[config.mk]
export PLATFORM = asap7
export DESIGN_NAME = store_buffer
export DESIGN_NICKNAME = d
export VERILOG_FILES = /design/src/rtl/sb_pkg.sv /design/src/rtl/sb_fwd_match.sv /design/src/rtl/store_buffer.sv
export SDC_FILE = /design/constraint.sdc
export NUM_CORES = 1
export LEC_CHECK = 0
export BUFFER_PORTS_ARGS = -buffer_cell BUFx2_ASAP7_75t_R
export CORE_ASPECT_RATIO = 0.75
export CORE_UTILIZATION = 55
export CORNER = TC
export CTS_CLUSTER_SIZE = 20
export DETAILED_ROUTE_END_ITERATION = 8
export GPL_TIMING_DRIVEN = 0
export HOLD_SLACK_MARGIN = 10.0
export PLACE_DENSITY = 0.75
export SLEW_MARGIN = 20
export SYNTH_ARGS = -nofsm -noshare
export SYNTH_HDL_FRONTEND = slang
export SYNTH_SLANG_ARGS = --single-unit
[constraint.sdc]
# times in ps, capacitances in fF
create_clock -name clk -period 332 [get_ports clk]
set_clock_uncertainty 5 [all_clocks]
set_input_delay 66.4 -clock clk [delete_from_list [all_inputs] [get_ports clk]]
set_output_delay 66.4 -clock clk [all_outputs]
set_load 1 [all_outputs]
[src/rtl/sb_pkg.sv]
// ----------------------------------------------------------------------------
// sb_pkg
// Shared types and constants for the post-commit store buffer.
//   sb_entry_t : one buffered store {addr, data} at the default widths
//   SB_PTR_W   : pointer width (index bits + wrap bit) for the default depth
//   sb_state_e : drain FSM states
// ----------------------------------------------------------------------------
package sb_pkg;

    localparam int SB_DEPTH_DEF = 4;
    localparam int SB_ADDR_W    = 32;
    localparam int SB_DATA_W    = 32;
    localparam int SB_PTR_W     = $clog2(SB_DEPTH_DEF) + 1;

    typedef struct packed {
        logic [SB_ADDR_W-1:0] addr;
        logic [SB_DATA_W-1:0] data;
    } sb_entry_t;

    typedef enum logic [0:0] {
        SB_IDLE = 1'b0,
        SB_REQ  = 1'b1
    } sb_state_e;

endpackage

[src/rtl/sb_fwd_match.sv]
// ----------------------------------------------------------------------------
// sb_fwd_match
// Age-ordered store-to-load forwarding lookup. Scans the live entries oldest
// (rd_ptr) to youngest (wr_ptr-1); a later match overrides an earlier one, so
// the youngest matching store supplies the data.
// Ports:
//   ent_addr_i / ent_data_i : buffer contents
//   valid_i                 : per-entry valid
//   rd_ptr_i / wr_ptr_i     : FIFO pointers including wrap bit
//   ld_addr_i               : load word address
//   hit_o / data_o          : any match / youngest matching data
// ----------------------------------------------------------------------------
module sb_fwd_match #(
    parameter int SB_DEPTH = 4,
    parameter int ADDR_W   = 32,
    parameter int DATA_W   = 32
) (
    input  logic [ADDR_W-1:0]            ent_addr_i [SB_DEPTH],
    input  logic [DATA_W-1:0]            ent_data_i [SB_DEPTH],
    input  logic [SB_DEPTH-1:0]          valid_i,
    input  logic [$clog2(SB_DEPTH):0]    rd_ptr_i,
    input  logic [$clog2(SB_DEPTH):0]    wr_ptr_i,
    input  logic [ADDR_W-1:0]            ld_addr_i,
    output logic                         hit_o,
    output logic [DATA_W-1:0]            data_o
);

    localparam int IDX_W = $clog2(SB_DEPTH);
    localparam int PTR_W = IDX_W + 1;

    logic [PTR_W-1:0] cnt;
    logic [IDX_W-1:0] idx;

    always_comb begin
        hit_o  = 1'b0;
        data_o = '0;
        idx    = '0;
        cnt    = wr_ptr_i - rd_ptr_i;
        for (int k = 0; k < SB_DEPTH; k++) begin
            // Offset k from the head; index bits wrap naturally (power-of-2 depth).
            idx = rd_ptr_i[IDX_W-1:0] + IDX_W'(k);
            if ((PTR_W'(k) < cnt) && valid_i[idx] && (ent_addr_i[idx] == ld_addr_i)) begin
                hit_o  = 1'b1;
                data_o = ent_data_i[idx];
            end
        end
    end

endmodule

[src/rtl/store_buffer.sv]
// ----------------------------------------------------------------------------
// store_buffer
// Post-commit store buffer. Accepts one committed store per cycle from the
// ROB, holds it in a circular FIFO and drains oldest-first to the D-cache over
// a req/ack handshake. Only committed stores live here, so there is no flush.
// Ports:
//   rob_commitmemwrite/rob_swaddr/prf_sw_data : push side
//   sb_full / sb_empty                        : occupancy (from current pointers)
//   sb_dc_wr_req/sb_dc_addr/sb_dc_data        : head write request, stable until ack
//   dc_sb_wr_ack                              : D-cache accepts head
//   lsq_ld_addr / sb_ld_hit / sb_ld_data      : load forwarding lookup
// Build option: define SB_LD_FWD_EN to build the forwarding comparators;
// otherwise sb_ld_hit/sb_ld_data are tied to zero.
// ----------------------------------------------------------------------------
module store_buffer
    import sb_pkg::*;
#(
    parameter int SB_DEPTH = 4,
    parameter int ADDR_W   = 32,
    parameter int DATA_W   = 32
) (
    input  logic              clk,
    input  logic              rst_b,
    input  logic              rob_commitmemwrite,
    input  logic [ADDR_W-1:0] rob_swaddr,
    input  logic [DATA_W-1:0] prf_sw_data,
    output logic              sb_full,
    output logic              sb_empty,
    output logic              sb_dc_wr_req,
    output logic [ADDR_W-1:0] sb_dc_addr,
    output logic [DATA_W-1:0] sb_dc_data,
    input  logic              dc_sb_wr_ack,
    input  logic [ADDR_W-1:0] lsq_ld_addr,
    output logic              sb_ld_hit,
    output logic [DATA_W-1:0] sb_ld_data
);

    localparam int IDX_W = $clog2(SB_DEPTH);
    localparam int PTR_W = IDX_W + 1;

    logic [ADDR_W-1:0]   addr_q [SB_DEPTH];
    logic [DATA_W-1:0]   data_q [SB_DEPTH];
    logic [SB_DEPTH-1:0] valid_q, valid_d;
    logic [PTR_W-1:0]    wr_ptr_q, wr_ptr_d;
    logic [PTR_W-1:0]    rd_ptr_q, rd_ptr_d;
    sb_state_e           state_q, state_d;

    logic [IDX_W-1:0]    wr_idx, rd_idx;
    logic                push_ok, pop;

    assign wr_idx   = wr_ptr_q[IDX_W-1:0];
    assign rd_idx   = rd_ptr_q[IDX_W-1:0];

    // Wrap bits differ with equal index bits => every slot is occupied.
    assign sb_full  = (wr_ptr_q[PTR_W-1] != rd_ptr_q[PTR_W-1]) && (wr_idx == rd_idx);
    assign sb_empty = (wr_ptr_q == rd_ptr_q);

    // Full is judged before the pop, so a same-cycle ack never makes room.
    assign push_ok  = rob_commitmemwrite && !sb_full;
    assign pop      = dc_sb_wr_ack && (state_q == SB_REQ);

    always_comb begin
        wr_ptr_d = wr_ptr_q + PTR_W'(push_ok);
        rd_ptr_d = rd_ptr_q + PTR_W'(pop);
        valid_d  = valid_q;
        if (pop)     valid_d[rd_idx] = 1'b0;
        if (push_ok) valid_d[wr_idx] = 1'b1;

        state_d = state_q;
        case (state_q)
            // IDLE only when empty, so a push is the only way to gain an entry.
            SB_IDLE: if (push_ok) state_d = SB_REQ;
            SB_REQ:  if (pop && (wr_ptr_d == rd_ptr_d)) state_d = SB_IDLE;
            default: state_d = SB_IDLE;
        endcase
    end

    always_ff @(posedge clk or negedge rst_b) begin
        if (!rst_b) begin
            wr_ptr_q <= '0;
            rd_ptr_q <= '0;
            valid_q  <= '0;
            state_q  <= SB_IDLE;
        end else begin
            wr_ptr_q <= wr_ptr_d;
            rd_ptr_q <= rd_ptr_d;
            valid_q  <= valid_d;
            state_q  <= state_d;
        end
    end

    // Payload storage is not reset; validity is tracked by the pointers/valid bits.
    always_ff @(posedge clk) begin
        if (push_ok) begin
            addr_q[wr_idx] <= rob_swaddr;
            data_q[wr_idx] <= prf_sw_data;
        end
    end

    assign sb_dc_wr_req = (state_q == SB_REQ);
    assign sb_dc_addr   = sb_dc_wr_req ? addr_q[rd_idx] : '0;
    assign sb_dc_data   = sb_dc_wr_req ? data_q[rd_idx] : '0;

`ifdef SB_LD_FWD_EN
    sb_fwd_match #(
        .SB_DEPTH (SB_DEPTH),
        .ADDR_W   (ADDR_W),
        .DATA_W   (DATA_W)
    ) u_fwd (
        .ent_addr_i (addr_q),
        .ent_data_i (data_q),
        .valid_i    (valid_q),
        .rd_ptr_i   (rd_ptr_q),
        .wr_ptr_i   (wr_ptr_q),
        .ld_addr_i  (lsq_ld_addr),
        .hit_o      (sb_ld_hit),
        .data_o     (sb_ld_data)
    );
`else
    logic unused_fwd;
    assign unused_fwd = ^{lsq_ld_addr, valid_q};
    assign sb_ld_hit  = 1'b0;
    assign sb_ld_data = '0;
`endif

    // The ROB must never commit a store into a full buffer; the push is dropped.
    push_while_full_a: assert property (@(posedge clk) disable iff (!rst_b)
        !(rob_commitmemwrite && sb_full))
        else $warning("store_buffer: push while full dropped");

endmodule
Word-level counts from Yosys, hierarchy flattened:

Memories as Yosys holds them, arrays and structs flattened.
Index checks and enable logic that the tools add are counted.

* mux-type cells: 6
* multiply operators: 0
* $add $sub $neg: 2
* div/mod/pow operators: 0
* equal/unequal tests: 4
* reduce and logical (&&, ||, !) cells: 5
* $lt $le $gt $ge: 0
* bitwise gates (word level): 1
* shift-type cells: 0

Operators by type and width (number)
* two-way mux 32 bit: 2
* adder 3 x 1 -> 3 bit: 2
* equality test 3 bit: 2
* logical AND 1 bit: 4
* two-way mux 1 bit: 3
* equality test 2 bit: 1
* case mux 1 bit (2 select lines): 1
* logical NOT 1 bit: 1
* inequality test 1 bit: 1
* inverter 1 bit: 1

* memory bits (writable): 256
* latch bits: 0
* output and inout port bits: 100
* ROM bits: 0
* memories: 2
* flip-flop bits (word level): 7

Memory list
* addr_q: words 4, width 32, read ports 1, clocked after memory_dff 0, wr ports 1, line store_buffer.sv:41 `logic [ADDR_W-1:0] addr_q [SB_DEPTH];`
* data_q: words 4, width 32, read ports 1, clocked after memory_dff 0, wr ports 1, line store_buffer.sv:42 `logic [DATA_W-1:0] data_q [SB_DEPTH];`

Logic depth before layout (Yosys ltp):

Gate-level depths: netlist of the first run.

* depth after elaboration: 9
* mapped depth: 8

Least setup slack after synthesis of the first run:

No wires, ideal clock.

* kind: register to register
* start: reg wr_ptr_q[0]
* end: mem addr_q[0][0]
* arrival: 275.9 ps
* buffers on the path: 3
* path slack: 34.2 ps
* stages on the path, launching flop included: 8
* required time: 310.0 ps
* cells stage by stage: DFFASRHQNx1 > XNOR2x2 > NAND3x2 > AND4x1 > BUFx5 > BUFx12f > BUFx6f > AO21x2

* cells in the longest elaborated chain, start to end: 6

Ends and longest elaborated chain
* from (decl): line store_buffer.sv:44 `logic [PTR_W-1:0] wr_ptr_q, wr_ptr_d;`
* from (signal assigned): line store_buffer.sv:85 `wr_ptr_q <= wr_ptr_d;`
* equality test 2 bit: line store_buffer.sv:55 `assign sb_full = (wr_ptr_q[PTR_W-1] != rd_ptr_q[PTR_W-1]) && (wr_idx == rd_idx);`
* logical AND 1 bit: line store_buffer.sv:55
* logical NOT 1 bit: line store_buffer.sv:59 `assign push_ok = rob_commitmemwrite && !sb_full;`
* logical AND 1 bit: line store_buffer.sv:59
* two-way mux 1 bit: line store_buffer.sv:94 `if (push_ok) begin`
* two-way mux 1 bit (not written as such): line store_buffer.sv:95 `addr_q[wr_idx] <= rob_swaddr;`
* to (decl): line store_buffer.sv:41

Several ways; a longest one is shown, not always the timed one.

Worst setup path in the final report of the first run:

* start: reg rd_ptr_q[1]
* end: out sb_dc_addr[18]

* cells in the longest elaborated chain, start to end: 2

Ends and longest elaborated chain
* from (decl): line store_buffer.sv:45 `logic [PTR_W-1:0] rd_ptr_q, rd_ptr_d;`
* from (signal assigned): line store_buffer.sv:86 `rd_ptr_q <= rd_ptr_d;`
* memory (4 x 32 bit)
* two-way mux 32 bit: line store_buffer.sv:101 `assign sb_dc_addr = sb_dc_wr_req ? addr_q[rd_idx] : '0;`
* to (decl): line store_buffer.sv:30 `output logic [ADDR_W-1:0] sb_dc_addr,`

No other way between the ends.

==> results of run 1 <==
-- worst paths after layout --
check,startpoint,end
setup / recovery,rd_ptr_q[1]$_DFF_PN0_,sb_dc_addr[18]
hold / removal,rob_swaddr[26],addr_q[2][26]$_DFFE_PP_
setup reg to reg,rd_ptr_q[1]$_DFF_PN0_,data_q[0][17]$_DFFE_PP_
hold reg to reg,data_q[3][0]$_DFFE_PP_,data_q[3][0]$_DFFE_PP_
max in group asynchronous,rst_b,rd_ptr_q[0]$_DFF_PN0_
min in group asynchronous,rst_b,rd_ptr_q[2]$_DFF_PN0_
-- metal layers --
metal | share of wire | vias to the layer above
M7 | 0 | -
M6 | 0 | 0
M5 | 0.033 | 0
M4 | 0.12 | 157
M3 | 0.43 | 1000
M2 | 0.42 | 7290
M1 | - | 5265
-- layout by cell type (no fill, tap or decap), types with 2 or more instances in the layout --
cell and count:
XNOR2x2 7, BUFx3 61, NAND2x1 128, OA211x2 129, BUFx10 4, AND3x1 3
DFFASRHQNx1 7, BUFx2 281, AND4x1 3, NOR2x1 254, AND4x2 3, OA21x2 69
OR2x2 2, XOR2x2 3, AND2x2 2, BUFx6f 38, AO21x2 40, BUFx8 28
OR4x1 2, AO21x1 214, TIELOx1 33, TIEHIx1 7, OR3x1 2, INVx1 138
DFFHQNx1 256, BUFx12f 49, BUFx4 3, BUFx4f 19
-- worst min-delay path, cell delays in order --
cell and delay [ps]:
BUFx2 15, BUFx2 17, BUFx2 20, AO21x1 21
-- area by class of cell --
cell class | count | share of cell area
Clock buffer | 49 | 0.0320
Sequential cell | 263 | 0.345
Timing Repair Buffer | 293 | 0.106
Tie cell | 40 | 0.00782
Multi-Input combinational cell | 867 | 0.370
Inverter | 140 | 0.0276
Tap cell | 114 | 0.0148
Buffer | 141 | 0.0967
Clock inverter | 1 | 0.000326
-- state kept, by name (all words and copies together), names as in the netlist --
signal	flops
sb_dc_wr_req	1
wr_ptr_q	3
rd_ptr_q	3
data_q	128
addr_q	128
-- repair_timing --
item                                   in CTS  in global routing
cloned                                     10                  5
hold buffers                              134                  2
resized for setup                         223                 28
setup buffers                               8                  1
pin swaps                                   8                  6
endpoints found under the hold margin     267                  2
setup endpoints to repair                  67                323
-- stage by stage --
stage          TNS (ps)  area, um^2
2_1_floorplan         0         183
3_3_place_gp       -202         196
3_5_place_dp       -238         196
4_1_cts           -6910         222
5_1_grt          -11078         224
6_report          -8526         224
-- power groups by stage --
stage | clock network (mW) | registers (mW) | logic (mW)
3_5_place_dp | 0 | 2.24 | 3.08
2_1_floorplan | 0 | 2.22 | 2.51
3_3_place_gp | 0 | 2.24 | 3.06
6_report | 0.725 | 2.21 | 3.59
4_1_cts | 0.729 | 2.21 | 3.52
5_1_grt | 0.760 | 2.24 | 3.74
-- logic make-up (layout without fill, tap and decap cells) --
logic type	Yosys count	count (layout)
AND/OR/NAND/NOR	401	401
AO/OA/AOI/OAI	455	455
buffers and inverters	281	624
other	2	40
flip-flops	263	263
XOR/XNOR	11	11
==> results.toml, run 1 <==
[run_status]
status = "complete, but fails checks"
failed_checks = "setup timing"

[layout]
num_antenna_cells = 0
post_route_cells_drive_above_1_share = 0.416
stdcell_count = 1908
n_fill_cell = 1721
count_of_nets_after_finishing = 1876
area_occupied_by_multi_input_gates_um2 = 82.8
finish.utilization = 0.696
seqCellArea_um2 = 77.3
layout-area-overhead-vs-synth_pct = 23.7

[drt]
initialDrtViolationCount = 301
drcViolationCount = 0
detailedRoute.firstPassIterationCount = 4
wl_per_cell_um = 2.24
dr_wl_m4_um = 522
detail_route.wirelength_um = 4280
drt-vias-per-instance = 7.19
antenna_violating_nets_post_route = 0
num_vias = 13700
m2_wirelength_um = 1780
detailroute.wirelength.m3_um = 1840

[critical_path]
worstSetupStartpointType = "register"
flop2flop_setup_slack_ps = -31
timing.critical_path.max_delay_family = "buffers and inverters"
worst-endpoint-arrival_ps = 334
timing.critical_path.mode_cell = "BUFx12f"
crit_cells = 7
timing.critical_path.buf_inv = 4
cp_slowest_cell = "DFFASRHQNx1"
cp.required_ps = 261
cp-end-kind = "output port"
critical_path.cell_chain = "BUFx6f > BUFx12f > BUFx12f > NAND2x1 > OA211x2 > OA21x2 > BUFx3"
worst-setup-path-type = "reg2out"
critical_path_peak_fanout = 10
crit_path_max_incr_delay_ps = 58
reg2reg_depth = 10

[synthesis]
synth-seq-cells = 263
synth_flop_cell = "DFFHQNx1"
syn-cell-area_um2 = 181
post_synth_most_frequent_cells = "DFFHQNx1, NOR2x1, AO21x1"
netlist.area_leader.share = 0.413
postSynthCellCount = 1413
synthSimpleGateAreaFrac = 0.196
synth.yosys.seq_area_share = 0.427
synth_adder_area_share = 0
xor_xnor_share_of_the_synthesized_area = 0.00983
synth-async-reset-ratio = 0.0266
synthMostInstantiatedCell = "DFFHQNx1"
fraction_of_the_mapped_netlist_area_in_compound_gates = 0.251
synth_cell_type_count = 31
synthesis.area_per_instance_um2 = 0.128
synth_top_cells_by_area = "DFFHQNx1, NOR2x1, AO21x1"
synth_comb_area_leader = "compound AO/OA/AOI/OAI gates"
yosysWarningCount = 1
synth.largest_area_cell = "DFFHQNx1"

[cts]
cts.reportedPaths.clkPinSlew_ps = 16
cts_root_buffer = "BUFx4"
cts_max_path_buffers = 3
cts_inserted_buffers = 30
clock_sink_count = 263
h_tree_level_count = 1
cts_tree = "done"
latest_clock_arrival_within_the_worst_skew_pair_ps = 103

[floorplanning]
floorplan.die_area_um2 = 406
die_h_um = 17.7
initial_core_util = 0.563
fp.coreArea_um2 = 322
cell_row_count = 57
ioPinCount = 200
die_x_um = 22.9

[power_and_ir_drop]
power_density_nw_per_um2 = 29200
cellLeakagePower_nw = 202
power.switching_mw = 2.18
worst_ir_drop_vdd_mv = 10.8
clock_power_share = 0.111
share_seq_of_total_power = 0.339
power_frac_comb = 0.550
report.power.total_mw = 6.53
swShare = 0.334
internal-power_mw = 4.35

[placed_design]
post-place-cells = 1698
gpl.final_weighted_congestion = 0.567
pre_cts_slack_ps = -7.11
buffer_ports.inserted = 133
post-dp-hpwl_um = 2780

[timing]
setup_ws_ps = -73.1
final_hold_viol_count = 0
slew_headroom = 0.806
finalSetupViolations = 311
timing.final.max_slew_violations = 0
period_minus_slack_ps = 405
final.period_utilization = 1.22
timing_worst_slew_pin_value_ps = 62.1
fmaxAchievable_mhz = 2470
fin_worst_hold_slack_ps = 17.1
grt_setup_unrepaired = "true"

[global_route]
grt_pass1_vias = 12100
grt_busiest_layer = "M2"
grt_util_m3 = 0.223
track_usage = 0.122
grt-ovfl-total = 0
global_route.usage.m4 = 0.0294
grt_start_max_net_pins = 15
global_route_wire_length_before_repair_um = 6420
globalRoutem2Util = 0.321

[flow_run]
maxCapViolations = 0

[min_path]
hold_path.class = "in2reg"
hold-path-cell-count = 4
Note: power is estimated with default switching activity, not from simulation.
==> run 2, diff against run 1 <==
Settings changed: BUFFER_PORTS_ARGS -buffer_cell BUFx2_ASAP7_75t_R to -buffer_cell BUFx4_ASAP7_75t_R.
==> run 2 against run 1 <==
Effect of this change:
- the flow still finishes with violations (setup timing)
- sequential share of layout area up 0.42 points
- critical path depth unchanged
- clock power up 0.8%
- sequential cell count unchanged
- critical path type unchanged
==> results.toml, run 2 (same netlist as run 1, synthesis figures left out) <==
[timing]
period_minus_slack_ps = 415
timing.final.max_slew_violations = 0
grt_setup_unrepaired = "true"
timing_worst_slew_pin_value_ps = 63.7
fmaxAchievable_mhz = 2410
final_hold_viol_count = 0
setup_ws_ps = -83.0
final.period_utilization = 1.25
slew_headroom = 0.801
finalSetupViolations = 298

[critical_path]
cp.required_ps = 261
reg2reg_depth = 10
flop2flop_setup_slack_ps = -25
worst-setup-path-type = "reg2out"
worstReg2RegStart = "rd_ptr_q[1]$_DFF_PN0_"
worstReg2RegEnd = "data_q[0][14]$_DFFE_PP_"
worstSetupStartpointType = "register"
worst-endpoint-arrival_ps = 344
critical_path_peak_fanout = 10
cp-end-kind = "output port"

[power_and_ir_drop]
power_density_nw_per_um2 = 28900
worst_ir_drop_vdd_mv = 9.87
cellLeakagePower_nw = 197

[layout]
num_antenna_cells = 0
count_of_nets_after_finishing = 1858
largest_registers = "addr_q (128), data_q (128)"
most-common-layout-cells = "DFFHQNx1, NOR2x1, AO21x1"
layout-area-overhead-vs-synth_pct = 22.2
stdcell_count = 1895
final_design_area_no_fill_um2 = 221
post_route_cells_drive_above_1_share = 0.411
finish.utilization = 0.688
mostFrequentLayoutCell = "DFFHQNx1"

[floorplanning]
floorplan.die_area_um2 = 406
initial_core_util = 0.563
fp.coreArea_um2 = 322
cell_row_count = 57
ioPinCount = 200
die_x_um = 22.9
die_h_um = 17.7

[cts]
latest_clock_arrival_within_the_worst_skew_pair_ps = 104
cts_inserted_buffers = 30
clock_sink_count = 263
h_tree_level_count = 1
cts.reportedPaths.clkPinSlew_ps = 17
cts_tree = "done"
cts_max_path_buffers = 3
cts_root_buffer = "BUFx4"

[drt]
dr_wl_m4_um = 444
initialDrtViolationCount = 269
wl_per_cell_um = 2.16
detailedRoute.firstPassIterationCount = 6
m2_wirelength_um = 1750
drcViolationCount = 0
detailroute.wirelength.m3_um = 1770
drt-vias-per-instance = 7.06
antenna_violating_nets_post_route = 0
num_vias = 13400
detail_route.wirelength_um = 4090

[placed_design]
buffer_ports.inserted = 133
gpl.final_weighted_congestion = 0.566
post-place-cells = 1698
place_area_um2 = 199
post-dp-hpwl_um = 2790

[global_route]
global_route_wire_length_before_repair_um = 6310
track_usage = 0.119
grt_pass1_vias = 12100
grt_start_max_net_pins = 15
grt-ovfl-total = 0

[flow_run]
maxCapViolations = 0

[run_status]
status = "complete, but fails checks"
failed_checks = "setup timing"

[min_path]
hold_path.class = "in2async"
## run 2: cell count changes in the layout (fill, tap and decap cells not counted)
cell,before,now
INVx3,1,0
NAND2x1,128,129
BUFx4f,19,20
BUFx4,3,134
BUFx2,281,199
BUFx10,4,2
INVx2,1,2
BUFx3,61,26
NAND2x2,1,0
BUFx12f,49,24
INVx4,1,0
## run 2: worst max-delay path: stages, from the launching register on
cell	delay, ps
DFFASRHQNx1	60
BUFx6f	24
BUFx12f	23
BUFx6f	27
NAND2x1	10
OA211x2	36
OA21x2	25
BUFx4	26
## run 2: through the flow
step / setup slack, ps / hold WS (ps) / power (mW) / TNS [ps]
4_1_cts: -81.0 / 17.3 / 6.34 / -5351
5_1_grt: -95.5 / 14.6 / 6.59 / -11173
6_report: -83.0 / 21.2 / 6.38 / -7706
2_1_floorplan: 34.2 / 40.2 / 4.72 / 0
3_3_place_gp: -12.2 / 62.1 / 5.45 / -583
3_5_place_dp: -17.6 / 62.2 / 5.48 / -812
## run 2: report_power, final
part           internal [mW]  total (mW)  switching [mW]
logic                   2.01        3.44            1.42
registers               1.85        2.21           0.364
clock network          0.404       0.731           0.327
total                   4.27        6.38            2.12
## run 2: metal layers
layer	global-route usage	share of wire
M6	0	0
M4	0.0251	0.11
M7	0	0
M5	0.0241	0.032
M2	0.318	0.43
M3	0.216	0.43
## run 2: worst max-delay path by stage
stage                           from                      to  slack [ps]  cells past startpoint
2_1_floorplan  wr_ptr_q[0]$_DFF_PN0_  addr_q[0][0]$_DFFE_PP_          34                      7
3_3_place_gp   rd_ptr_q[1]$_DFF_PN0_           sb_dc_data[3]         -12                      7
3_5_place_dp   rd_ptr_q[1]$_DFF_PN0_           sb_dc_addr[7]         -18                      7
4_1_cts        rd_ptr_q[1]$_DFF_PN0_          sb_dc_data[28]         -81                      7
5_1_grt        rd_ptr_q[1]$_DFF_PN0_           sb_dc_addr[5]         -96                      7
6_report       rd_ptr_q[1]$_DFF_PN0_          sb_dc_addr[29]         -83                      7
## run 2: what timing repair did
action / 4_1_cts / 5_1_grt
setup buffers: 4 / 3
endpoints found under the hold margin: 265 / 0
gates resized for setup: 102 / 21
hold buffers: 134 / 0
pin swaps: 2 / 3
gates cloned: 1 / 1
setup endpoints to repair: 69 / 307
## run 2: cell type report
class | count | area, um^2
buffer | 141 | 18.3
sequential | 263 | 77.3
inverter | 140 | 6.15
tie | 40 | 1.75
tap | 114 | 3.32
timing repair buffer | 275 | 24.1
fill | 1770 | 100
multi-input combinational | 867 | 82.7
clock buffer | 55 | 7.48
==> run 3, diff against run 2 <==
Settings changed: BUFFER_PORTS_ARGS -buffer_cell BUFx4_ASAP7_75t_R to not set, DONT_BUFFER_PORTS set to 1, PLACE_DENSITY 0.75 to 0.7.
==> run 3 against run 2 <==
Effect of this change:
- hold slack lost 4.6 ps
- the run still ends with setup timing unresolved
- die area stayed put
- critical path depth fell by 1
- global-route usage is 0.30 points higher
- core utilization increased by 2.8 points
- combinational power increased by 5%
- clock-buffer cell count did not move
- wire length is 11% higher
- setup slack better by 26 ps
- cell area is 4.1% higher
- via count rose by 3.3%
- clock power increased by 0.7%
==> results.toml, run 3 (same netlist as run 1, synthesis figures left out) <==
[floorplanning]
initial_core_util = 0.563
floorplan.die_area_um2 = 406
ioPinCount = 200
cell_row_count = 57
fp.coreArea_um2 = 322
die_x_um = 22.9
die_h_um = 17.7

[placed_design]
post-dp-hpwl_um = 2750
buffer_ports.inserted = 0
gpl.final_weighted_congestion = 0.555
post-place-cells = 1565
place_area_um2 = 186
pre_cts_slack_ps = 3.74

[critical_path]
critical_path.cell_chain = "BUFx3 > INVx4 > BUFx12f > BUFx12f > OA211x2 > OA21x2"
cp_slowest_cell = "DFFASRHQNx1"
flop2flop_setup_slack_ps = -55
worst-endpoint-arrival_ps = 318
worstReg2RegEnd = "addr_q[2][9]$_DFFE_PP_"
reg2reg_depth = 12
timing.critical_path.mode_cell = "BUFx12f"
crit_path_max_incr_delay_ps = 62
worst-setup-path-type = "reg2out"
worstReg2RegStart = "rd_ptr_q[0]$_DFF_PN0_"
worstSetupStartpointType = "register"
critical_path_peak_fanout = 10
cp.required_ps = 261
cp-end-kind = "output port"

[cts]
cts_inserted_buffers = 30
cts_tree = "done"
clock_sink_count = 263
cts_max_path_buffers = 3
cts.reportedPaths.clkPinSlew_ps = 17
latest_clock_arrival_within_the_worst_skew_pair_ps = 104
h_tree_level_count = 1
cts_root_buffer = "BUFx4"

[run_status]
failed_checks = "setup timing"
status = "complete, but fails checks"

[timing]
setup_ws_ps = -57.3
final.period_utilization = 1.17
finalSetupViolations = 322
slew_headroom = 0.810
fin_worst_hold_slack_ps = 16.7
timing.final.max_slew_violations = 0
fmaxAchievable_mhz = 2570
timing_worst_slew_pin_value_ps = 60.8
final_hold_viol_count = 0
period_minus_slack_ps = 389
setup_total_negative_slack_ps = -12270
grt_setup_unrepaired = "true"

[layout]
post_route_cells_drive_above_1_share = 0.420
stdcell_count = 1892
layout-area-overhead-vs-synth_pct = 27.2
mostFrequentLayoutCell = "BUFx2"
most-common-layout-cells = "BUFx2, DFFHQNx1, NOR2x1"
finish.utilization = 0.716
n_fill_cell = 1673
count_of_nets_after_finishing = 1855
largest_registers = "addr_q (128), data_q (128)"
num_antenna_cells = 0
final_design_area_no_fill_um2 = 230

[power_and_ir_drop]
power_density_nw_per_um2 = 28500
worst_ir_drop_vdd_mv = 8.50
report.power.total_mw = 6.56
cellLeakagePower_nw = 222

[min_path]
worstHoldEndpoint = "data_q[3][11]$_DFFE_PP_"
hold-path-cell-count = 4
worst_hold_startpoint = "prf_sw_data[11]"
hold_path.class = "in2reg"

[drt]
wl_per_cell_um = 2.40
num_vias = 13800
drt-vias-per-instance = 7.31
drcViolationCount = 0
antenna_violating_nets_post_route = 0
detailedRoute.firstPassIterationCount = 4
detail_route.wirelength_um = 4550
initialDrtViolationCount = 309

[global_route]
grt_start_max_net_pins = 15
track_usage = 0.122
grt-ovfl-total = 0
global_route_wire_length_before_repair_um = 6390
grt_pass1_vias = 11700

[flow_run]
maxCapViolations = 0
[run 3: cell type report]
| class | count | area (um^2) | area share |
|---|---|---|---|
| Timing Repair Buffer | 273 | 26.6 | 0.115 |
| Tap cell | 114 | 3.32 | 0.0144 |
| Tie cell | 40 | 1.75 | 0.00760 |
| Multi-Input combinational cell | 867 | 83.7 | 0.364 |
| Buffer | 140 | 23.8 | 0.104 |
| Sequential cell | 263 | 77.3 | 0.336 |
| Inverter | 140 | 6.20 | 0.0269 |
| Clock buffer | 55 | 7.48 | 0.0325 |
[run 3: timing repair]
item | 4_1_cts | 5_1_grt
resized for setup | 199 | 128
setup buffers | 8 | 22
pin swaps | 45 | 11
endpoints found under the setup margin | 67 | 323
hold endpoints to repair | 268 | 1
gates cloned | 9 | 31
hold buffers | 202 | 1
[run 3: worst max path at each step]
stage	from	endpoint	slack, ps	cells past startpoint
after floorplan	wr_ptr_q[0]$_DFF_PN0_	addr_q[0][0]$_DFFE_PP_	34	7
after global placement	wr_ptr_q[0]$_DFF_PN0_	addr_q[0][29]$_DFFE_PP_	4	7
after detailed placement	wr_ptr_q[0]$_DFF_PN0_	data_q[3][25]$_DFFE_PP_	4	7
after CTS	rd_ptr_q[1]$_DFF_PN0_	sb_dc_data[23]	-56	6
after global routing	rd_ptr_q[0]$_DFF_PN0_	sb_dc_addr[13]	-72	6
final	rd_ptr_q[0]$_DFF_PN0_	sb_dc_addr[12]	-57	6
[run 3: worst max-delay path, delay by kind of cell (launching register included)]
family | cells | cell delay [ps]
compound gates | 2 | 64
buf+inv | 4 | 81
flops | 1 | 62
[run 3: power by group]
group	internal, mW	switching [mW]
sequential	1.85	0.375
combinational	2.08	1.51
clock	0.402	0.334
[run 3: per-layer routing]
layer / up-vias / global-route usage / wire, um
M1: 5227 / - / -
M2: 7429 / 0.326 / 1900
M3: 1009 / 0.219 / 1970
M4: 169 / 0.0304 / 542
M5: 0 / 0.0237 / 132
M6: 0 / 0 / 0
M7: - / 0 / 0
